**config.mk**
```make
export PLATFORM = ihp-sg13g2
export DESIGN_NAME = control_pipe
export DESIGN_NICKNAME = d
export VERILOG_FILES = /design/src/rtl/control_pipe.sv
export SDC_FILE = /design/constraint.sdc
export NUM_CORES = 1
export LEC_CHECK = 0
export BUFFER_PORTS_ARGS = -buffer_cell sg13g2_buf_2
export CAP_MARGIN = 20
export CORE_AREA = 24 24 149 152
export DETAILED_ROUTE_END_ITERATION = 10
export DIE_AREA = 0 0 173 176
export GPL_ROUTABILITY_DRIVEN = 0
export HOLD_SLACK_MARGIN = 0.03
export PLACE_DENSITY = 0.73
export SLEW_MARGIN = 20
export SYNTH_ARGS = -nofsm -noshare
export SYNTH_HDL_FRONTEND = slang
export SYNTH_SLANG_ARGS = --single-unit
```
**constraint.sdc**
```tcl
create_clock -name clk -period 1.5 [get_ports clk]
set_clock_uncertainty 0.15 [all_clocks]
set_input_delay 0.3 -clock clk [delete_from_list [all_inputs] [get_ports clk]]
set_output_delay 0.3 -clock clk [all_outputs]
set_load 0.01 [all_outputs]
```
**src/rtl/control_pipe.sv**
```systemverilog
// Decode and EX/MEM/WB control pipeline for a small SPARC-like core.
// Define CONTROL_PIPE_HAZARD_EN to enable load-use hazard detection and stall_o.
module control_pipe #(
   parameter int XLEN     = 32,
   parameter int RF_AW    = 5,
   parameter int ALU_OP_W = 4
) (
   input  logic                clk,
   input  logic                rst_n,
   input  logic [XLEN-1:0]     instr_i,
   input  logic                instr_valid_i,
   input  logic                hold_i,
   input  logic                flush_i,
   output logic                stall_o,
   output logic                id_branch_o,
   output logic                id_call_o,
   output logic                id_jmpl_o,
   output logic                id_target_sel_o,
   output logic                illegal_o,
   output logic                ex_valid_o,
   output logic                ex_alu_src_o,
   output logic                ex_psr_en_o,
   output logic [ALU_OP_W-1:0] ex_alu_op_o,
   output logic [XLEN-1:0]     ex_imm_o,
   output logic [RF_AW-1:0]    ex_rs1_o,
   output logic [RF_AW-1:0]    ex_rs2_o,
   output logic                mem_valid_o,
   output logic                mem_ram_en_o,
   output logic                mem_ram_rw_o,
   output logic [1:0]          mem_ram_size_o,
   output logic                wb_valid_o,
   output logic                wb_rf_le_o,
   output logic [RF_AW-1:0]    wb_rd_o,
   output logic [1:0]          wb_sel_o
);

   localparam logic [7:0] OP_ADD   = 8'h8A;
   localparam logic [7:0] OP_SUBCC = 8'h86;
   localparam logic [7:0] OP_LDUB  = 8'hC4;
   localparam logic [7:0] OP_STB   = 8'hCA;
   localparam logic [7:0] OP_BNE   = 8'h12;
   localparam logic [7:0] OP_SETHI = 8'h0B;
   localparam logic [7:0] OP_CALL  = 8'h40;
   localparam logic [7:0] OP_JMPL  = 8'h81;
   localparam logic [7:0] OP_NOP   = 8'h00;

   typedef struct packed {
      logic                valid;
      logic                alu_src;
      logic                psr_en;
      logic [ALU_OP_W-1:0] alu_op;
      logic [XLEN-1:0]     imm;
      logic [RF_AW-1:0]    rs1;
      logic [RF_AW-1:0]    rs2;
      logic                ram_en;
      logic                ram_rw;
      logic [1:0]          ram_size;
      logic                rf_le;
      logic [RF_AW-1:0]    rd;
      logic [1:0]          wb_sel;
   } ex_t;

   typedef struct packed {
      logic             valid;
      logic             ram_en;
      logic             ram_rw;
      logic [1:0]       ram_size;
      logic             rf_le;
      logic [RF_AW-1:0] rd;
      logic [1:0]       wb_sel;
   } mem_t;

   typedef struct packed {
      logic             valid;
      logic             rf_le;
      logic [RF_AW-1:0] rd;
      logic [1:0]       wb_sel;
   } wb_t;

   logic [7:0]       opcode;
   logic [RF_AW-1:0] fld_rs1;
   logic [RF_AW-1:0] fld_rs2;
   logic [RF_AW-1:0] fld_rd;
   ex_t              dec;
   logic             known;
   logic             hazard;
   logic             accept;
   ex_t              ex_d,  ex_q;
   mem_t             mem_d, mem_q;
   wb_t              wb_d,  wb_q;

   assign opcode  = instr_i[XLEN-1:XLEN-8];
   assign fld_rs1 = RF_AW'(instr_i[23:19]);
   assign fld_rs2 = RF_AW'(instr_i[18:14]);
   assign fld_rd  = RF_AW'(instr_i[4:0]);

   // ---- ID: decode ----
   always_comb begin
      dec       = '0;
      known     = 1'b1;
      dec.valid = 1'b1;
      dec.rs1   = fld_rs1;
      dec.rs2   = fld_rs2;
      dec.rd    = fld_rd;
      dec.imm   = {{(XLEN-16){instr_i[15]}}, instr_i[15:0]};
      case (opcode)
         OP_ADD: begin
            dec.rf_le = 1'b1;
         end
         OP_SUBCC: begin
            dec.alu_op = ALU_OP_W'(1);
            dec.rf_le  = 1'b1;
            dec.psr_en = 1'b1;
         end
         OP_LDUB: begin
            dec.alu_src  = 1'b1;
            dec.ram_en   = 1'b1;
            dec.ram_size = 2'b01;
            dec.rf_le    = 1'b1;
            dec.wb_sel   = 2'b01;
         end
         OP_STB: begin
            dec.alu_src  = 1'b1;
            dec.ram_en   = 1'b1;
            dec.ram_rw   = 1'b1;
            dec.ram_size = 2'b01;
         end
         OP_BNE: begin
         end
         OP_SETHI: begin
            dec.alu_op  = ALU_OP_W'(5);
            dec.alu_src = 1'b1;
            dec.imm     = XLEN'({instr_i[21:0], 10'b0});
         end
         OP_CALL: begin
            dec.alu_op = ALU_OP_W'(14);
            dec.rf_le  = 1'b1;
            dec.rd     = RF_AW'(15);
            dec.wb_sel = 2'b10;
         end
         OP_JMPL: begin
            // r0 is hardwired, so a jmpl that discards its link must not write
            dec.rf_le  = (fld_rd != '0);
            dec.wb_sel = 2'b11;
         end
         OP_NOP: begin
         end
         default: begin
            dec   = '0;
            known = 1'b0;
         end
      endcase
   end

   assign id_branch_o     = instr_valid_i & (opcode == OP_BNE);
   assign id_call_o       = instr_valid_i & (opcode == OP_CALL);
   assign id_jmpl_o       = instr_valid_i & (opcode == OP_JMPL);
   assign id_target_sel_o = instr_valid_i &
                            ((opcode == OP_BNE) | (opcode == OP_CALL) | (opcode == OP_JMPL));
   assign illegal_o       = instr_valid_i & ~known;

`ifdef CONTROL_PIPE_HAZARD_EN
   logic src_rs1;
   logic src_rs2;
   logic src_rd;
   logic ex_load;

   always_comb begin
      src_rs1 = 1'b0;
      src_rs2 = 1'b0;
      src_rd  = 1'b0;
      case (opcode)
         OP_ADD, OP_SUBCC: begin
            src_rs1 = 1'b1;
            src_rs2 = 1'b1;
         end
         OP_LDUB, OP_JMPL: begin
            src_rs1 = 1'b1;
         end
         OP_STB: begin
            // the store data register is named by the rd field
            src_rs1 = 1'b1;
            src_rd  = 1'b1;
         end
         default: begin
         end
      endcase
   end

   // only ldub sets ram_en without ram_rw
   assign ex_load = ex_q.valid & ex_q.ram_en & ~ex_q.ram_rw & (ex_q.rd != '0);
   assign hazard  = instr_valid_i & ex_load &
                    ((src_rs1 & (fld_rs1 == ex_q.rd)) |
                     (src_rs2 & (fld_rs2 == ex_q.rd)) |
                     (src_rd  & (fld_rd  == ex_q.rd)));
`else
   assign hazard = 1'b0;
`endif

   assign stall_o = hazard & ~flush_i;
   assign accept  = instr_valid_i & known & ~flush_i & ~hazard;

   // ---- ID -> EX -> MEM -> WB advance ----
   always_comb begin
      ex_d  = ex_q;
      mem_d = mem_q;
      wb_d  = wb_q;
      if (!hold_i) begin
         ex_d           = accept ? dec : '0;
         mem_d.valid    = ex_q.valid;
         mem_d.ram_en   = ex_q.ram_en;
         mem_d.ram_rw   = ex_q.ram_rw;
         mem_d.ram_size = ex_q.ram_size;
         mem_d.rf_le    = ex_q.rf_le;
         mem_d.rd       = ex_q.rd;
         mem_d.wb_sel   = ex_q.wb_sel;
         wb_d.valid     = mem_q.valid;
         wb_d.rf_le     = mem_q.rf_le;
         wb_d.rd        = mem_q.rd;
         wb_d.wb_sel    = mem_q.wb_sel;
      end
   end

   always_ff @(posedge clk or negedge rst_n) begin
      if (!rst_n) begin
         ex_q  <= '0;
         mem_q <= '0;
         wb_q  <= '0;
      end else begin
         ex_q  <= ex_d;
         mem_q <= mem_d;
         wb_q  <= wb_d;
      end
   end

   // ---- stage outputs ----
   assign ex_valid_o     = ex_q.valid;
   assign ex_alu_src_o   = ex_q.alu_src;
   assign ex_psr_en_o    = ex_q.psr_en;
   assign ex_alu_op_o    = ex_q.alu_op;
   assign ex_imm_o       = ex_q.imm;
   assign ex_rs1_o       = ex_q.rs1;
   assign ex_rs2_o       = ex_q.rs2;
   assign mem_valid_o    = mem_q.valid;
   assign mem_ram_en_o   = mem_q.ram_en;
   assign mem_ram_rw_o   = mem_q.ram_rw;
   assign mem_ram_size_o = mem_q.ram_size;
   assign wb_valid_o     = wb_q.valid;
   assign wb_rf_le_o     = wb_q.rf_le;
   assign wb_rd_o        = wb_q.rd;
   assign wb_sel_o       = wb_q.wb_sel;

endmodule
```
==> metrics list, run 1 <==
- The flow ran to the end, but the final reports show violations.
* Violations in the final reports: max-fanout violations, negative setup slack
- Number of routed nets with antenna violations: 0
- For the worst setup path, the data required time is 1050 ps.
- The worst setup path is launched from an input port.
* Worst Setup End Kind: output pin
* Count of clock tree sinks: 77
- Setup violations remaining at the end of the flow were counted as 6.
- Switch share: 15.8%
- Detailed placement finished with a half-perimeter wire length of 13.0 mm.
* Detailed-route wire length per cell: 28.5 um
* Area of the die: 30400 sq um
* Worst setup startpoint: instr_i[27]
- Number of iterations in the first detailed-routing pass: 5
- The worst path uses 110% of the clock period.
- Delay contributed by the slowest stage of the critical path: 210 ps
* Gate Count Post-Synth: 417
- Sequential Power Share: 62.8%
- Counting the fill cells in the layout gives 820.
- The mapped netlist covers 7010 sq um.
* Tightest slew margin relative to the limit: 90.9%
* Source-to-sink clock delay at the later pin of the worst-skew pair: 330 ps
- Achievable Freq: 606 MHz
* Core outline area: 15600 sq um
- Along the worst path, the maximum fanout reaches 4.
- Capturing instance or port of the critical path: illegal_o
* Overflow after GRT: 0
* Cell-by-cell listing of the critical path: buf_16 -> buf_8 -> nand3b_1 -> buf_1 -> o21ai_1 -> a221oi_1 -> nor2b_2 -> and2_1 -> buf_2
- Initial antenna violation count: 0
- Tap Cells: 0
- The first global-routing pass estimated 25.3 mm of wire.
- Count of distinct cell types in the synthesized netlist: 35
- In this run the count of I/O pins placed on the die edge is 106.
* Post-place instance area: 8020 sq um
- For flop-to-flop paths, the worst setup slack is 870 ps.
- Longest Clk Path Bufs: 2
- The area growth from synthesis to layout is 29.4%.
- Leaving out fill and tap cells, the most frequent cell in the layout is sg13g2_buf_2.
* Internal power summed over all cells: 3.78 mW
* Maximum Capacitance Violations: 0
* Crit path max-delay cell type: sg13g2_a221oi_1
- Highest-count cells in the layout ignoring fill and taps: sg13g2_buf_2, sg13g2_buf_1, sg13g2_dfrbpq_1, sg13g2_o21ai_1, sg13g2_nand2_1
- The clock network burns 29.6% of the power.
* Crit Path Category: input port to output pin
- Once the floorplan was initialized, standard cells occupied 45.0% of the core.
- For this run, the total global-route usage over all layers was measured as 7.34%.
* Die width: 173 um
- Total net switching power: 708 uW
- TritonCTS built the clock tree.
* Endpoint of the lowest-slack register-to-register path: ex_imm_o[27]
* Setup slack after placement: -116 ps
* DRC violation count after routing: 0
* Proportion of layout cells with a drive suffix above 1: 28.5%
- For the pin with the worst max-slew slack, the measured transition is 227 ps.
- Max-slew violation count: 0
* Final worst setup slack: -151 ps
- Clock slew at reported path FFs: 30 ps
- Number of max-fanout violations in the final report: 1
- Net count reported at finish: 633
- The die is 176 um tall.
- Overall routed net length: 17.0 mm
- Dividing total power by cell area gives a power density of 494 nW/um^2.
- Number of hold-slack violations in the final timing report: 0
- In this run the worst hold path is classified as input port to async pin.
- Gate power share: 7.6%
- For this block, the initial DRC count from the detailed router was 272.
- Detailed-route via count: 3559
* Synth Warn #: 1
- The via count of the first global-routing pass came to 3680.
- IR analysis of the VDD net gives a maximum drop of 22700 uV.
- Depth of the most critical reg-to-reg path: 2
* Leakage: 471 nW
* Launch instance of the worst register-to-register path: ex_imm_o[27]
- Average via count per standard cell: 5.96
- Total non-filler cell area in the finished layout: 9070 sq um
- CTS placed an instance of sg13g2_buf_4 at the clock tree root.
* Sequential area share after synthesis: 53.8%
* Critical path data arrival time: 1200 ps
- Counting flops and latches in the post-synthesis netlist gives 77.
* Mean cell area of the mapped netlist: 16.8 sq um
* CTS buffer count: 17
- Final worst path period need: 1650 ps
- CTS HTree Levels: 4
* Setup repair after global routing missed its margin: true
* Largest net degree at the start of global routing: 17
* Buffers on Ports: 103
- Antenna Diode Count: 0
- Number of rows created at floorplan: 33
what timing repair did:
item / in CTS / in global routing
endpoints found under the hold margin: 19 / 0
pin swaps: 8 / 9
hold buffers: 15 / 0
resized for setup: 15 / 12
setup endpoints to repair: 5 / 6
setup buffers: 18 / 10
worst max-delay path, delay by kind of cell:
kind	cells	cell delay, ps
and+or+nand+nor	3	340
AOI/OAI and AO/OA	2	280
buffers and inverters	4	290
Yosys cell counts:
cell type         n  area (sq um)
sg13g2_a21o_1     3          38.1
sg13g2_a21oi_1    9          81.6
sg13g2_a21oi_2    6          87.1
sg13g2_a221oi_1   1          14.5
sg13g2_a22oi_1   12           130
sg13g2_and2_1     8          72.6
sg13g2_and3_1     6          76.2
sg13g2_and4_1     1          14.5
sg13g2_buf_1     64           464
sg13g2_buf_16     1          45.4
sg13g2_buf_2      5          45.4
sg13g2_buf_4      4          58.1
sg13g2_buf_8      2          47.2
sg13g2_dfrbpq_1  77          3770
sg13g2_inv_1     12          65.3
sg13g2_mux2_1    22           399
sg13g2_nand2_1   55           399
sg13g2_nand2b_1   2          18.1
sg13g2_nand2b_2   1          14.5
sg13g2_nand3_1    5          45.4
sg13g2_nand3b_1   2          25.4
sg13g2_nand4_1    2          21.8
sg13g2_nor2_1    19           138
sg13g2_nor2b_1   10          90.7
sg13g2_nor2b_2    1          12.7
sg13g2_nor3_1     8          72.6
sg13g2_nor3_2     1          16.3
sg13g2_nor4_1     5          54.4
sg13g2_nor4_2     1          21.8
sg13g2_o21ai_1   64           581
sg13g2_or2_1      4          36.3
sg13g2_or4_1      1          14.5
sg13g2_tielo      1          7.26
sg13g2_xnor2_1    1          14.5
sg13g2_xor2_1     1          14.5
worst min path at each step:
stage,end,slack [ps],cells after the start
after floorplan,ex_imm_o[3],110,2
after global placement,ex_q[1],130,2
after detailed placement,ex_rs2_o[0],130,2
after CTS,ex_imm_o[4],50,1
after global routing,ex_imm_o[4],50,1
final,ex_imm_o[4],60,1
sequential cells by signal, summed over array words and instances, names as in the netlist:
name            flops
ex_alu_op_o         3
ex_alu_src_o        1
ex_imm_o           31
ex_psr_en_o         1
ex_q               10
ex_rs1_o            5
ex_rs2_o            5
ex_valid_o          1
mem_q               8
mem_ram_rw_o        1
mem_ram_size_o      1
mem_valid_o         1
wb_rd_o             5
wb_rf_le_o          1
wb_sel_o            2
wb_valid_o          1
metrics by stage:
stage                     total power [mW]  util (%)  hold slack, ps  std cells  TNS (ps)
final                                 4.48      58.3            58.6        597      -524
after global placement                3.11      51.5             128        535     -1060
after detailed placement              3.12      51.5             131        535     -3570
after floorplan                       2.99         -             110        418     -35.9
after CTS                             4.49      57.4            48.5        588     -59.6
after global routing                  4.61      58.3            45.6        597      -820
per-layer routing:
| metal | part of all wire (%) | track usage (%) | wire length (um) |
|---|---|---|---|
| Metal3 | 44 | 11.5 | 7430 |
| Metal2 | 51 | 18.2 | 8700 |
| Metal4 | 5.1 | 0.438 | 870 |
| Metal5 | 0 | 0 | 0 |
power groups by stage:
stage,logic (mW),registers [mW],clock network (mW)
global placement,0.268,2.84,0
CTS,0.322,2.81,1.35
finish,0.341,2.82,1.33
global route,0.369,2.81,1.43
detailed placement,0.274,2.84,0
floorplan,0.145,2.84,0
cell families after synthesis:
logic type                share of synthesized area [%]
xor gates and xnor gates                          0.414
buffers and inverters                              10.4
muxes                                              5.69
AOI/OAI and AO/OA                                  13.3
and+or+nand+nor                                    16.3
DFF                                                53.8
other                                             0.104
final cells by class:
type | count | area (sq um) | share of cell area [%]
flip-flops and latches | 77 | 3770 | 41.6
multi-input cells | 251 | 2570 | 28.3
repair buffers | 235 | 2240 | 24.7
clock buffers | 17 | 392 | 4.32
inverters | 12 | 68.9 | 0.760
clock inverters | 3 | 16.3 | 0.180
tie cells | 2 | 14.5 | 0.160
No activity file was read; power rests on OpenSTA's default activity.
==> run 2, diff against run 1 <==
- CORE_AREA: 24 24 149 152 -> 24 24 145 148
- DIE_AREA: 0 0 173 176 -> 0 0 169 172
- PLACE_DENSITY: 0.73 -> 0.84
==> run 2 against run 1 <==
The flow still finishes with violations (max-fanout violations, negative setup slack). Setup slack gained 55 ps. Critical path depth shrank 1. Global-route usage grew 0.34 points. Sequential share of layout area grew 0.54 points. Utilization grew 2.9 points. Flip-flop and latch count is the same. First-iteration DRC count shrank 23%. Non-clock buffer count shrank 22. Via count shrank 4.5%. Critical path type unchanged. Critical endpoint unchanged. Highest routed layer unchanged.
==> metrics list, run 2 (same netlist as run 1, synthesis figures left out) <==
- The flow ran to the end, but the final reports show violations.
- The final reports fail on max-fanout violations, negative setup slack.
- Achievable Freq: 627 MHz
- TritonCTS built the clock tree.
- Overall routed net length: 16.4 mm
* Clock slew at reported path FFs: 30 ps
* Average via count per standard cell: 5.91
- The critical path contains buffers and inverters numbering 3 combined.
- Crit path max-delay cell type: sg13g2_a221oi_1
- The worst hold path begins at instr_i[4].
* Buffers on Ports: 103
- Areal power density over the cells: 499 nW/um^2
* Fin cells: 575
- Final worst path period need: 1600 ps
- The worst path uses 106% of the clock period.
- Highest-count cells in the layout ignoring fill and taps: sg13g2_buf_2, sg13g2_dfrbpq_1, sg13g2_buf_1, sg13g2_o21ai_1, sg13g2_nand2_1
* Core outline area: 14600 sq um
- Depth of the worst hold-timing path: 3
- After detailed routing, the number of remaining DRC violations is 0.
* Max-slew violation count: 0
* Delay contributed by the slowest stage of the critical path: 210 ps
* Number of routed nets with antenna violations: 0
- Number of max-fanout violations in the final report: 1
- End point of the most critical hold path: ex_imm_o[4]
* Crit Path Category: input port to output pin
* Effective utilization at floorplan: 47.9%
- In this run the critical register-to-register path is captured at ex_rs2_o[1].
- Cell-by-cell listing of the critical path: buf_16 -> buf_1 -> nand3b_1 -> o21ai_1 -> a221oi_1 -> nor2b_2 -> and2_1 -> buf_2
* Post-route worst hold slack: 47.2 ps
* CTS buffer count: 17
- Worst setup startpoint: instr_i[30]
- The worst setup path is captured at an output pin.
* Number of flip-flops under the largest register name: 31
- Total design power: 4.47 mW
* Overflow after GRT: 0
- Via count of the first global-routing pass: 3610
- The number of cells on the worst reg-to-reg path is 2.
- At the later pin of the worst-skew pair, clock insertion delay measures 330 ps.
* Y dimension of the die: 172 um
- Setup slack on the worst flop-to-flop path: 860 ps
* Kind of cell adding the most delay to the critical path: simple AND/OR/NAND/NOR gates
- STA puts the critical path data required time at 1050 ps.
- Slew of the pin with the lowest slew margin: 248 ps
- Data on the critical path arrives at its endpoint at 1150 ps.
- Tap Cells: 0
- The repair_antennas step left the layout with diodes totalling 0.
- Along the worst path, the maximum fanout reaches 5.
- Die width: 169 um
- Setup slack on the critical path of the routed design comes to -95.5 ps.
- Maximum VDD drop: 5960 uV
* Largest net degree at the start of global routing: 17
- Hpwl dp: 13.1 mm
* Area of the die: 29100 sq um
* Class of the tightest hold or removal check: input port to flop
* CTS HTree Levels: 4
* Detailed-route wire length per cell: 28.5 um
- Global routing usage summed across all routing layers: 7.68%
- The number of failing hold endpoints at the final stage came to 0.
- CTS saw 77 sinks.
* Number of iterations in the first detailed-routing pass: 4
* Initial antenna violation count: 0
- The worst register-to-register path begins at ex_rs2_o[1].
- Row generation in the floorplan step produced 32 rows.
- Once placement completed, the tool counted placed cells totaling 533.
- Leakage: 422 nW
* Detailed-route via count: 3400
- First-pass GRT wire length: 24.7 mm
- Setup violations remaining at the end of the flow were counted as 4.
- Number of placed I/O pins: 106
* Net count reported at finish: 611
* Growth of design area from synthesis to finish: 27.8%
- DRC marker count from the first detailed-route iteration: 209
* Maximum Capacitance Violations: 0
- Most common library cell in the layout ignoring fill and taps: sg13g2_buf_2
- Clock root buffer: sg13g2_buf_4
- Of the cells placed in the final design, the portion with a size suffix greater than 1 is 28.0%.
- Tightest slew margin relative to the limit: 90.1%
* Category of the worst setup path launch point: input port
* Setup repair after global routing missed its margin: true
- Longest Clk Path Bufs: 2
## run 2: worst register-to-register path: cells and delay by family (launching register included)
family	cells	stage delay (ps)
flip-flops	1	220
AO/OA/AOI/OAI	1	60
AND/OR/NAND/NOR	1	70
## run 2: final cells by class
class	count	area (sq um)
clock buffers	17	392
clock inverters	3	16.3
fillers	744	5670
inverters	12	68.9
multi-input cells	251	2550
flip-flops and latches	77	3770
tie cells	2	14.5
repair buffers	213	2150
## run 2: worst max path at each step
stage	to	slack, ps	cells past startpoint
global route	illegal_o	-190	8
floorplan	illegal_o	-40	7
detailed placement	ex_q[5]	-120	8
global placement	illegal_o	-80	7
finish	illegal_o	-100	8
CTS	illegal_o	-80	7
## run 2: metrics by stage
stage	setup WS [ps]	setup TNS (ps)	cell area [sq um]	util [%]
after floorplan	-35.9	-35.9	7100	-
after global placement	-79.9	-918	8060	55.1
after detailed placement	-119	-2300	8070	55.2
after CTS	-80.7	-243	8830	60.3
after global routing	-191	-555	8960	61.2
final	-95.5	-198	8960	61.2
## run 2: repair_timing
action | in CTS | in global routing
endpoints found under the setup margin | 5 | 36
pin swaps | 6 | 9
setup buffers | 6 | 6
hold buffers | 14 | 0
resized for setup | 7 | 16
endpoints found under the hold margin | 20 | 0
## run 2: power by group
| part | switching [mW] | internal, mW |
|---|---|---|
| clock network | 0.520 | 0.809 |
| registers | 0.0105 | 2.81 |
| logic | 0.169 | 0.156 |
## run 2: layer usage
metal   wire length, um  part of all wire, %  track usage (%)  vias to the layer above
Metal5                0                    0                0                        -
Metal1                -                    -                -                     1746
Metal3             7350                   45             12.3                       98
Metal2             8220                   50             18.7                     1556
Metal4              786                  4.8            0.602                        0
==> run 3, diff against run 2 <==
- SKIP_CTS_REPAIR_TIMING: not set -> 1
==> run 3 against run 2 <==
The run still ends with max-fanout violations, negative setup slack unresolved. First-iteration DRC count increased by 24%. Flip-flop and latch count unchanged. Register-to-register slack about the same. Routed wire length decreased by 0.76%. Setup slack improved by 1.4 ps. Combinational power about the same. Non-clock buffer count decreased by 4. Sequential share of layout area increased by 0.14 points. Clock power about the same. Global-route usage decreased by 0.15 points. Utilization decreased by 0.20 points. Design area decreased by 0.32%. Highest routed layer unchanged.
==> metrics list, run 3 (same netlist as run 1, synthesis figures left out) <==
* Detailed-route wire length per cell: 28.4 um
- The H-tree generated during clock tree synthesis spans 4 levels.
- The min-delay analysis places its worst path in the category input port to flop.
- Cell-by-cell listing of the critical path: buf_16 -> buf_1 -> nand3b_1 -> o21ai_1 -> a221oi_1 -> nor2b_2 -> and2_1 -> buf_2
* Fraction of Metal2 tracks used by global routing: 18.2%
- Footprint of the multi-input gates: 2550 sq um
- Antenna Diode Count: 0
- For this configuration, the core starts out at a cell density of 47.9%.
* Final worst setup slack: -94.0 ps
- Overflow after GRT: 0
- Final worst path period need: 1590 ps
- DRC violation count after routing: 0
- The via count of the first global-routing pass was 3473.
* Crit path max-delay cell type: sg13g2_a221oi_1
- Maximum Capacitance Violations: 0
* First-pass GRT wire length: 24.2 mm
- Delay contributed by the slowest stage of the critical path: 210 ps
- Achievable Freq: 627 MHz
* Critical hold path startpoint: instr_i[14]
- The global routing stage identified its most utilized layer as Metal2.
- The routed design has 16.2 mm of wire.
- Number of routed nets with antenna violations: 0
- Critical path peak fanout: 5
* Number of flip-flops under the largest register name: 31
- Slew of the pin with the lowest slew margin: 246 ps
- From synthesis to final layout, the design area changed by 27.4%.
- Tap Cells: 0
* Launch instance of the worst register-to-register path: ex_imm_o[24]
- Endpoint of the lowest-slack register-to-register path: ex_imm_o[24]
- Longest Clk Path Bufs: 2
* Outcome: finished, violations left
- For this design the static power due to leakage is 424 nW.
- At the worst endpoint, the required time is 1050 ps.
- Global routing usage summed across all routing layers: 7.53%
- Highest-count cells in the layout ignoring fill and taps: sg13g2_buf_2, sg13g2_dfrbpq_1, sg13g2_buf_1, sg13g2_o21ai_1, sg13g2_nand2_1
* Setup slack after placement: -119 ps
- Setup slack on the worst reg-to-reg path comes out at 860 ps.
- Core outline area: 14600 sq um
- The number of failing hold endpoints at the final stage was 0.
- Headroom to the max-slew limit came out at 90.2%.
- Largest net degree at the start of global routing: 17
- Clock slew at reported path FFs: 30 ps
- Y dimension of the die: 172 um
- Before antenna repair, the detailed router went through 4 iterations.
- TritonCTS built the clock tree.
- The library cell used most frequently in the layout, excluding fill and tap cells, is sg13g2_buf_2.
* Count of clock tree sinks: 77
- In the routed layout, each cell is associated on average with a via count of 5.90.
- The initialized floorplan defines 32 standard-cell rows.
- End point of the most critical hold path: ex_imm_o[14]
- The max-fanout violation count is 1.
* Worst Setup End Kind: output pin
* Crit Path Category: input port to output pin
- For this design the ratio of total power to cell area is 501 nW/um^2.
- Proportion of layout cells with a drive suffix above 1: 28.5%
- Number of filler cells placed in the layout: 741
- The clock reaches the later pin of the worst-skew pair after 330 ps.
- Setup repair after global routing could not meet its margin everywhere.
- Category of the worst setup path launch point: input port
* Buffers on Ports: 103
- The wire-length estimate of the detail-placed layout is 13.1 mm.
* Violations in the final reports: max-fanout violations, negative setup slack
- In the global route stage, Metal3 resource usage came out at 12.1%.
- Across the VDD grid, the largest voltage drop is 6800 uV.
- Depth of the worst hold-timing path: 3
- DRC marker count from the first detailed-route iteration: 260
- CTS buffer count: 17
- In this run the count of I/O pins placed on the die edge is 106.
* Depth of the most critical reg-to-reg path: 2
- Setup violations remaining at the end of the flow were counted as 4.
- Max-slew violation count: 0
* Area used by sequential logic in the layout: 3770 sq um
- From left edge to right edge, the die measures 169 um.
- Net count reported at finish: 607
* Initial antenna violation count: 0
- The cell sitting at the root of the clock tree is a sg13g2_buf_4.
- For the worst setup path, the data arrival time is 1140 ps.
- The final route contains 3367 vias.
- Area of the die: 29100 sq um
* Fraction of Metal4 tracks used by global routing: 0.554%
- Post-route worst hold slack: 31.5 ps
- The final critical path takes up 106% of the cycle.
-- run 3: changes by cell type in the layout (fill, tap and decap cells not counted), sizes merged --
| cell | before | now |
|---|---|---|
| dlygate4sd3 | 14 | 13 |
| buf | 216 | 213 |
-- run 3: cell type report --
cell class                      count  area share, %
Clock buffer                       17           4.39
Sequential cell                    77           42.2
Multi-Input combinational cell    251           28.6
Clock inverter                      3          0.183
Timing Repair Buffer              209           23.6
Inverter                           12          0.772
Tie cell                            2          0.163
-- run 3: worst max-delay path: cells and delay by family --
kind | cells | cell delay, ps
AOI/OAI and AO/OA | 2 | 280
buffers and inverters | 3 | 220
and+or+nand+nor | 3 | 360
-- run 3: power by group --
group	switching [mW]	total, mW	internal [mW]
Clock	0.520	1.33	0.809
Combinational	0.169	0.324	0.155
Sequential	0.0105	2.82	2.81
-- run 3: how the worst max path moves through the flow --
| stage | from | endpoint | slack, ps | depth (start not counted) |
|---|---|---|---|---|
| 4_1_cts | instr_i[27] | illegal_o | -120 | 8 |
| 2_1_floorplan | instr_i[26] | illegal_o | -40 | 7 |
| 6_report | instr_i[30] | illegal_o | -90 | 8 |
| 3_5_place_dp | instr_i[25] | ex_q[5] | -120 | 8 |
| 3_3_place_gp | instr_i[27] | illegal_o | -80 | 7 |
| 5_1_grt | instr_i[30] | illegal_o | -190 | 8 |
-- run 3: through the flow --
stage / util, % / std cells / power, mW / setup TNS [ps] / area, sq um
3_3_place_gp: 55.1 / 532 / 3.11 / -918 / 8060
2_1_floorplan: - / 418 / 2.99 / -35.9 / 7100
3_5_place_dp: 55.2 / 533 / 3.12 / -2300 / 8070
4_1_cts: 57.9 / 553 / 4.45 / -310 / 8480
6_report: 61.0 / 571 / 4.47 / -277 / 8930
5_1_grt: 61.0 / 571 / 4.60 / -543 / 8930
-- run 3: layer usage --
metal   vias to the layer above  routed length (um)
Metal1                     1734                   -
Metal2                     1525                8030
Metal3                      108                7370
Metal4                        0                 835
Metal5                        -                   0
